**src/rtl/cmp_bist.sv**
```systemverilog
// Self-test controller for a W-bit magnitude comparator: sweeps every (x,y) pair,
// waits SETTLE cycles per pair, checks eq/gt/lt and reports errors and the first failure.
module cmp_bist #(
   parameter int W      = 4,
   parameter int SETTLE = 1
) (
   input  logic           clk,
   input  logic           rst_n,
   input  logic           start,
   output logic [W-1:0]   x_out,
   output logic [W-1:0]   y_out,
   input  logic           eq_in,
   input  logic           gt_in,
   input  logic           lt_in,
   output logic           busy,
   output logic           done,
   output logic           pass,
   output logic [2*W:0]   err_count,
   output logic           fail_valid,
   output logic [W-1:0]   fail_x,
   output logic [W-1:0]   fail_y,
   output logic [2:0]     fail_flags
);

   typedef enum logic [1:0] {S_IDLE, S_SETTLE, S_CHECK, S_DONE} state_t;

   localparam logic [W-1:0] VMAX  = '1;
   localparam logic [W-1:0] VONE  = W'(1);
   localparam logic [2*W:0] EONE  = (2*W+1)'(1);
   localparam logic [3:0]   SLAST = 4'(SETTLE - 1);

   state_t         state_q, state_d;
   logic [3:0]     cnt_q, cnt_d;
   logic [W-1:0]   x_q, x_d, y_q, y_d;
   logic [2*W:0]   err_q, err_d;
   logic           fv_q, fv_d;
   logic [W-1:0]   fx_q, fx_d, fy_q, fy_d;
   logic [2:0]     ff_q, ff_d;
   logic           busy_q, busy_d, done_q, done_d, pass_q, pass_d;

   logic [2:0]     obs, expf;
   logic           launch;

   assign obs    = {eq_in, gt_in, lt_in};
   assign expf   = {x_q == y_q, x_q > y_q, x_q < y_q};
   // busy stays high through the first DONE cycle, so start is only honoured once results are out
   assign launch = start & ~busy_q;

   always_comb begin
      state_d = state_q;
      cnt_d   = cnt_q;
      x_d     = x_q;
      y_d     = y_q;
      err_d   = err_q;
      fv_d    = fv_q;
      fx_d    = fx_q;
      fy_d    = fy_q;
      ff_d    = ff_q;
      busy_d  = busy_q;
      done_d  = done_q;
      pass_d  = pass_q;
      case (state_q)
         S_IDLE, S_DONE: begin
            if (launch) begin
               state_d = S_SETTLE;
               cnt_d   = '0;
               x_d     = '0;
               y_d     = '0;
               err_d   = '0;
               fv_d    = 1'b0;
               fx_d    = '0;
               fy_d    = '0;
               ff_d    = '0;
               busy_d  = 1'b1;
               done_d  = 1'b0;
               pass_d  = 1'b0;
            end else if (state_q == S_DONE && busy_q) begin
               // publish one edge after the last check so pass sees the final count
               busy_d = 1'b0;
               done_d = 1'b1;
               pass_d = (err_q == '0);
            end
         end
         S_SETTLE: begin
            if (cnt_q == SLAST) begin
               state_d = S_CHECK;
               cnt_d   = '0;
            end else begin
               cnt_d = cnt_q + 4'd1;
            end
         end
         S_CHECK: begin
            if (obs != expf) begin
               err_d = err_q + EONE;
               if (!fv_q) begin
                  fv_d = 1'b1;
                  fx_d = x_q;
                  fy_d = y_q;
                  ff_d = obs;
               end
            end
            if (x_q == VMAX && y_q == VMAX) begin
               state_d = S_DONE;
            end else begin
               state_d = S_SETTLE;
               if (y_q != VMAX) begin
                  y_d = y_q + VONE;
               end else begin
                  y_d = '0;
                  x_d = x_q + VONE;
               end
            end
         end
         default: state_d = S_IDLE;
      endcase
   end

   always_ff @(posedge clk or negedge rst_n) begin
      if (!rst_n) begin
         state_q <= S_IDLE;
         cnt_q   <= '0;
         x_q     <= '0;
         y_q     <= '0;
         err_q   <= '0;
         fv_q    <= 1'b0;
         fx_q    <= '0;
         fy_q    <= '0;
         ff_q    <= '0;
         busy_q  <= 1'b0;
         done_q  <= 1'b0;
         pass_q  <= 1'b0;
      end else begin
         state_q <= state_d;
         cnt_q   <= cnt_d;
         x_q     <= x_d;
         y_q     <= y_d;
         err_q   <= err_d;
         fv_q    <= fv_d;
         fx_q    <= fx_d;
         fy_q    <= fy_d;
         ff_q    <= ff_d;
         busy_q  <= busy_d;
         done_q  <= done_d;
         pass_q  <= pass_d;
      end
   end

   assign x_out      = x_q;
   assign y_out      = y_q;
   assign busy       = busy_q;
   assign done       = done_q;
   assign pass       = pass_q;
   assign err_count  = err_q;
   assign fail_valid = fv_q;
   assign fail_x     = fx_q;
   assign fail_y     = fy_q;
   assign fail_flags = ff_q;

endmodule

```
**config.mk**
```make
export PLATFORM = asap7
export DESIGN_NAME = cmp_bist
export DESIGN_NICKNAME = d
export VERILOG_FILES = /design/src/rtl/cmp_bist.sv
export SDC_FILE = /design/constraint.sdc
export NUM_CORES = 1
export LEC_CHECK = 0
export BUFFER_PORTS_ARGS = -buffer_cell BUFx2_ASAP7_75t_R
export CAP_MARGIN = 20
export CORE_ASPECT_RATIO = 0.6
export CORE_MARGIN = 1
export CORE_UTILIZATION = 50
export CORNER = TC
export DETAILED_ROUTE_END_ITERATION = 10
export GPL_TIMING_DRIVEN = 0
export PLACE_DENSITY = 0.72
export SYNTH_ARGS = -nofsm -noshare
export SYNTH_HDL_FRONTEND = slang
export SYNTH_SLANG_ARGS = --single-unit
```
**constraint.sdc**
```tcl
# times in ps, capacitances in fF
create_clock -name clk -period 360 [get_ports clk]
set_clock_uncertainty 5 [all_clocks]
set_input_delay 72 -clock clk [delete_from_list [all_inputs] [get_ports clk]]
set_output_delay 72 -clock clk [all_outputs]
set_load 3 [all_outputs]
```
# [Word-level counts from Yosys, hierarchy flattened]
# Cells that the tools add are included.
[classes] n_shift=0 n_mux=35 bitwise_logic=2 addsub=4 n_eq_ne=14 div=0 multipliers=0 reduce_logical=16 n_lt_le_gt_ge=2
[op_table] operator="4-bit two-way mux" n=10
[op_table] operator="4-bit case mux with 2 select lines" n=5
[op_table] operator="9-bit two-way mux" n=2
[op_table] operator="9-bit case mux with 2 select lines" n=1
[op_table] operator="4-bit by 1-bit adder with 4-bit output, second input constant" n=3
[op_table] operator="2-bit != test, second input constant" n=6
[op_table] operator="9-bit by 1-bit adder with 9-bit output, second input constant" n=1
[op_table] operator="9-bit logical NOT" n=1
[op_table] operator="3-bit two-way mux" n=3
[op_table] operator="4-bit equality test, second input constant" n=2
[op_table] operator="1-bit two-way mux" n=8
[op_table] operator="4-bit AND reduction" n=2
[op_table] operator="2-bit two-way mux" n=3
[op_table] operator="2-bit case mux with 3 select lines" n=1
[op_table] operator="3-bit case mux with 2 select lines" n=1
[op_table] operator="2-bit AND reduction" n=3
[op_table] operator="3-bit AND reduction" n=2
[op_table] operator="2-bit nonzero test" n=3
[op_table] operator="2-bit equality test, second input constant" n=2
[op_table] operator="4-bit equality test" n=1
[op_table] operator="4-bit greater-than comparator" n=1
[op_table] operator="4-bit logical NOT" n=1
[op_table] operator="4-bit less-than comparator" n=1
[op_table] operator="4-bit != test, second input constant" n=1
[op_table] operator="8 further kinds" n=9
[word_totals] n_memories=0 elab_cells=85 register_bits=38 ramBits=0 out_inout_bits=32 latchBits=0 in_bits=6 romBits=0

# [Longest topological paths before layout]
# Gate-level depths: netlist (run 1).
[depth] word_depth=4 mapped_depth=9 ltp_nobuf=7

# [Worst setup path after synthesis (run 1)]
# OpenSTA, ideal clock, no wires.
[synth_timing] path_kind="register to register" start="register y_q[0] (netlist: y_out[0])" end="register x_q[1] (netlist: x_out[1])" t_arrival_ps=302.2 required_ps=336.2 setup_ps=18.8 synth_period_minus_slack_ps=326.0 n_path_buf=1 slack_ps=34.0 path_stages_with_launch=9 cell_sequence="DFFASRHQNx1 BUFx12f OR4x1 OR5x1 OAI21x1 AOI21x1 NAND2x2 XNOR2x1 OA21x2"
[synth_between] elab_chain_cells=4 elab_cells_between_ends=6 classes_between="4 x eq/ne; 2 x reduce/logical"
[synth_lines] item="start, declared" line="34" rtl="logic [W-1:0] x_q, x_d, y_q, y_d;"
[synth_lines] item="start signal, assigned" line="136" rtl="y_q <= y_d;"
[synth_lines] item="4-bit equality test" line="102" rtl="if (x_q == VMAX && y_q == VMAX) begin"
[synth_lines] item="1-bit logical AND" line="102"
[synth_lines] item="2-bit != test (no source line)"
[synth_lines] item="4-bit AND reduction (no source line) *"
[synth_lines] item="end signal, assigned" line="122" rtl="x_q <= '0;"
[synth_lines] item="end signal, assigned" line="135" rtl="x_q <= x_d;"
[synth_lines] item="end, declared" line="34"
# Every way passes the cells marked *; elsewhere a longest branch is shown, timed or not.
# A chain may end at the register's enable or synchronous reset.

# [Final worst setup path (run 1)]
# Same ends and word-level chain as after synthesis.

==> results of run 1 <==
[how the worst max path moves through the flow]
stage | slack (ps) | start | end | depth (start not counted)
floorplan | 34 | y_out[0] | x_out[1] | 8
global placement | 19 | y_out[0] | x_out[1] | 8
detailed placement | 18 | y_out[0] | x_out[1] | 8
CTS | 16 | y_out[0] | x_out[1] | 8
global route | 5 | y_out[0] | x_out[1] | 8
finish | 15 | y_out[0] | x_out[1] | 8
[flip-flops by register name, indices dropped and copies added, names as in the netlist]
register,flops
err_count,9
cnt_q,4
fail_x,4
fail_y,4
x_out,4
y_out,4
fail_flags,3
state_q,2
busy,1
done,1
fail_valid,1
pass,1
[synthesized netlist by cell type, types with 2 or more instances]
library cell  instances
AND2x2                9
INVx1                39
NOR2x1                5
OAI22x1              13
AND4x1                4
AND3x1                2
NAND2x1              12
AO211x2               6
BUFx4f                2
AOI22x1               3
BUFx2                 3
OR4x1                 2
OA211x2               7
OR2x2                 4
INVx2                 4
AO21x1               10
OAI21x1              12
AO32x1                4
XNOR2x1               2
DFFASRHQNx1          38
OR3x1                15
XNOR2x2               6
OR5x1                 2
AOI21x1               5
BUFx6f                5
AO221x1               3
OA21x2                9
MAJx2                 2
[kinds of logic after synthesis]
| kind of cell | count (synthesis) | share of synthesized area |
|---|---|---|
| other cells | 1 | 0.00123 |
| xor+xnor | 9 | 0.0414 |
| fa+ha+maj | 2 | 0.00739 |
| buf+inv | 58 | 0.105 |
| compound gates | 76 | 0.280 |
| flops | 38 | 0.405 |
| simple gates | 60 | 0.160 |
[routing by layer]
| metal | track usage | up-vias |
|---|---|---|
| M7 | 0 | - |
| M6 | 0 | 0 |
| M5 | 0.0225 | 0 |
| M4 | 0.0247 | 30 |
| M3 | 0.137 | 139 |
| M2 | 0.195 | 1356 |
| M1 | - | 959 |
[through the flow]
step | hold slack (ps) | instance area [um^2] | power (mW) | util | cells
after floorplan | 45.8 | 37.1 | 0.233 | - | 281
after global placement | 52.1 | 41.2 | 0.265 | 0.611 | 364
after detailed placement | 52.2 | 41.2 | 0.267 | 0.611 | 364
after CTS | 34.3 | 42.2 | 0.360 | 0.626 | 372
after global routing | 33.8 | 42.2 | 0.370 | 0.626 | 372
final | 34.2 | 42.2 | 0.357 | 0.626 | 372
[power by group through the flow]
stage	Clock (mW)	Sequential, mW	Combinational (mW)
after floorplan	0	0.149	0.0846
after global placement	0	0.151	0.114
after detailed placement	0	0.152	0.115
after CTS	0.0958	0.149	0.115
after global routing	0.0994	0.150	0.120
final	0.0940	0.149	0.114
[final cells by class]
| type | instances | area, um^2 |
|---|---|---|
| Buffer | 13 | 1.63 |
| Clock buffer | 8 | 1.04 |
| Fill cell | 365 | 25.2 |
| Inverter | 45 | 2.10 |
| Multi-Input combinational cell | 147 | 17.4 |
| Sequential cell | 38 | 14.4 |
| Tap cell | 46 | 1.34 |
| Tie cell | 38 | 1.66 |
| Timing Repair Buffer | 37 | 2.70 |
[critical path, cell delays in order, from the launching register on]
cell and delay (ps):
DFFASRHQNx1 70, BUFx12f 28, OR4x1 49, OR5x1 54, OAI21x1 30, AOI21x1 28, NAND2x2 19, XNOR2x1 23
OA21x2 22
==> results.cfg, run 1 <==
[global_routing]
grt_pass1_wl_um = 1080
grt_pass1_vias = 2280
grt_max_degree = 39
grt_overflow = 0
grt_usage = 0.0773

[final_layout]
nets = 331
syn_to_final_growth_pct = 18.8
final_cell_mix = 40 x BUFx2, 39 x INVx1, 38 x DFFASRHQNx1, 38 x TIEHIx1, 15 x OR3x1
num_antenna_cells = 0
final_common_cell = BUFx2
drive_gt1_frac = 0.350

[die]
initial_core_util = 0.527
row_count = 23
die_w_um = 12.9
die_h_um = 8.53
io_pins = 38
core_area_um2 = 67.4
design.die.area_um2 = 110

[critical_path]
crit_required_ps = 397
r2r_start = y_out[0]
critPathMaxFanout = 9
timing.rr.end = x_out[1]
reg2reg_depth = 8
worst_setup_path_start_kind = flip-flop
crit_type = flip-flop to flip-flop
crit_path_end_kind = flip-flop
r2r_slack_ps = 15
crit_arrival_ps = 382

[power]
power_density_mw_per_mm2 = 8450
combPwrFrac = 0.320
p_clk_frac = 0.263
p_int_mw = 0.228
swShare = 0.361
leakagePower_nw = 36.0
p_switching_mw = 0.129
ir_worst_vdd_v = 0.00677
p_seq_frac = 0.416

[synth]
yosysTopAreaCellShare = 0.405
synth_largest_area_cell = DFFASRHQNx1
avgSynthCellArea_um2 = 0.146
ys.flop_type = DFFASRHQNx1
yosysWarnings = 1
yosys-top-cells-area = DFFASRHQNx1 41%, OAI22x1 5.3%, INVx1 4.8%, AO211x2 3.9%, OAI21x1 3.9%
syn-cell-area_um2 = 35.5
yosysSeqAreaShare = 0.405
ys_ff_latch = 38
synthArstFlopShare = 1.00
ys_types = 44
syn_inst = 244

[worst_hold_path]
worstHoldPathType = primary input to flip-flop
hp-start = lt_in
min_to = fail_flags[0]
holdPathStages = 3

[place]
dp_slack_ps = 17.7
place.gp.congestion = 0.508
place_hpwl_um = 508
portBuffers = 37

[route]
dr_wl_m3_um = 287
vias_per_cell = 6.68
ant_nets = 0
drc_errors = 0
wl_per_cell_um = 1.77
wl_m2_um = 285
drtIter0Drc = 56
wl_m4_um = 61
first_pass_iters = 3
topRoutingLayerUsed = M5
totalWireLength_um = 660
num_vias = 2484

[timing]
fin_crit_ps = 345
rsz0062_at_grt = no
relSlewSlack = 0.475
setup_tns_ps = 0
slew_viol_final = 0
fmax_ghz = 2.90
fin_ws_ps = 14.6
finalCritPeriodShare = 0.959
hold_viol = 0
final-setup-viol-count = 0
worst_slew_pin_slew_ps = 168

[cts]
path_clk_slew_ps = 23
cts_hold_buf = 0
clockBufferDepth = 2
cts.sinks = 38
cts-root-buf = BUFx4
cts-resized-gates = 0
clock_latency_ps = 56
htree_levels = 2
cts_made_buffers = 5
cts_setup_buffers = 0
cts_tree = done

[status]
run_status = finished, final reports clean

[job]
drv_cap = 0
Power figures use the tool's default switching activity.
==> run 2, diff against run 1 <==
Settings changed: CORE_ASPECT_RATIO 0.6 to 1.25, CORE_UTILIZATION 50 to 58, PLACE_DENSITY 0.72 to 0.82.
==> results.cfg, run 2 (synthesized netlist as in run 1, its figures left out) <==
[final_layout]
fillerInstances = 324
post_layout_nonfiller_instances = 390
num_antenna_cells = 0
utilization = 0.707
syn_to_final_growth_pct = 19.8
largest_reg_flops = 9
fin_area_um2 = 42.6
drive_gt1_frac = 0.350
final_common_cell = BUFx2
nets = 331
final_cell_mix = 45 x BUFx2, 39 x INVx1, 38 x DFFASRHQNx1, 38 x TIEHIx1, 15 x OR3x1

[critical_path]
critPathMaxFanout = 9
cp_cell_sequence = BUFx12f, OR4x1, OR5x1, OAI21x1, AOI21x1, NAND2x2, XNOR2x1, OA21x2
slowest_stage = DFFASRHQNx1
crit_buf_inv = 1
crit_type = flip-flop to flip-flop
max_stage_delay_ps = 74
r2r_slack_ps = 7
reg2reg_depth = 8
crit_required_ps = 392
cp.depth = 8
worst_path_dominant_cell_family = simple AND/OR/NAND/NOR gates
worst_setup_path_start_kind = flip-flop
crit_arrival_ps = 385
crit_path_end_kind = flip-flop

[place]
place.gp.congestion = 0.543
placed_area_um2 = 41.7
place_inst = 382
portBuffers = 37
place_hpwl_um = 470
dp_slack_ps = 19.3

[timing]
finalCritPeriodShare = 0.980
worst_hold_slack_ps = 33.0
fin_crit_ps = 353
fin_ws_ps = 7.28
hold_viol = 0
relSlewSlack = 0.471
final-setup-viol-count = 0
slew_viol_final = 0
worst_slew_pin_slew_ps = 169
rsz0062_at_grt = no
setup_tns_ps = 0
fmax_ghz = 2.84

[job]
drv_cap = 0

[cts]
htree_levels = 2
cts_setup_buffers = 0
path_clk_slew_ps = 38
cts_made_buffers = 5
cts_tree = done
cts.sinks = 38
cts-root-buf = BUFx2
cts-resized-gates = 0
clockBufferDepth = 2
clock_latency_ps = 55
cts_hold_buf = 0

[die]
die_w_um = 9
io_pins = 38
design.die.area_um2 = 96.8
row_count = 32
core_area_um2 = 60.2
die_h_um = 10.8
initial_core_util = 0.590

[worst_hold_path]
holdPathStages = 3
worstHoldPathType = primary input to flip-flop

[route]
num_vias = 2513
ant_nets = 0
drtIter0Drc = 57
first_pass_iters = 2
wl_per_cell_um = 1.62
drc_errors = 0
totalWireLength_um = 632
vias_per_cell = 6.44

[global_routing]
grt_overflow = 0
grt_pass1_vias = 2256
grt_pass1_wl_um = 1020
grt_usage = 0.0832
grt_max_degree = 39

[power]
power_mw = 0.344
power_density_mw_per_mm2 = 8080
leakagePower_nw = 35.7
ir_worst_vdd_v = 0.00256

[status]
run_status = finished, final reports clean
## run 2: cell count changes in the layout (fill, tap and decap cells not counted), sizes merged
cell,change
INV,+1
BUF,-1
## run 2: area by class of cell
cell class	instances	area, um^2	area share
Inverter	45	2.10	0.0493
Sequential cell	38	14.4	0.338
Tap cell	64	1.87	0.0439
Multi-Input combinational cell	147	17.4	0.408
Clock buffer	7	0.773	0.0182
Clock inverter	1	0.0729	0.00171
Tie cell	38	1.66	0.0391
Timing Repair Buffer	37	2.70	0.0634
Buffer	13	1.63	0.0384
## run 2: metal layers
metal	up-vias	wire length, um	track usage
M1	957	-	-
M2	1415	229	0.176
M3	119	332	0.176
M4	22	51	0.0275
M5	0	19	0.0265
M6	0	0	0
M7	-	0	0
## run 2: worst paths after layout
path	startpoint	to
setup / recovery	y_out[0]	x_out[1]
hold / removal	eq_in	fail_flags[2]
setup reg to reg	y_out[0]	x_out[1]
hold reg to reg	fail_x[0]	fail_x[0]
max in group asynchronous	rst_n	fail_flags[2]
min in group asynchronous	rst_n	cnt_q[2]
## run 2: report_power, final
part | internal, mW | total [mW] | leakage [nW] | switching [mW]
clock | 0.0385 | 0.0811 | 1.03 | 0.0426
combinational | 0.0504 | 0.114 | 28.1 | 0.0637
sequential | 0.124 | 0.149 | 6.55 | 0.0243
## run 2: worst register-to-register path, stage by stage (launching register included)
cell         delay [ps]
DFFASRHQNx1          74
BUFx12f              27
OR4x1                52
OR5x1                53
OAI21x1              30
AOI21x1              29
NAND2x2              19
XNOR2x1              23
OA21x2               22
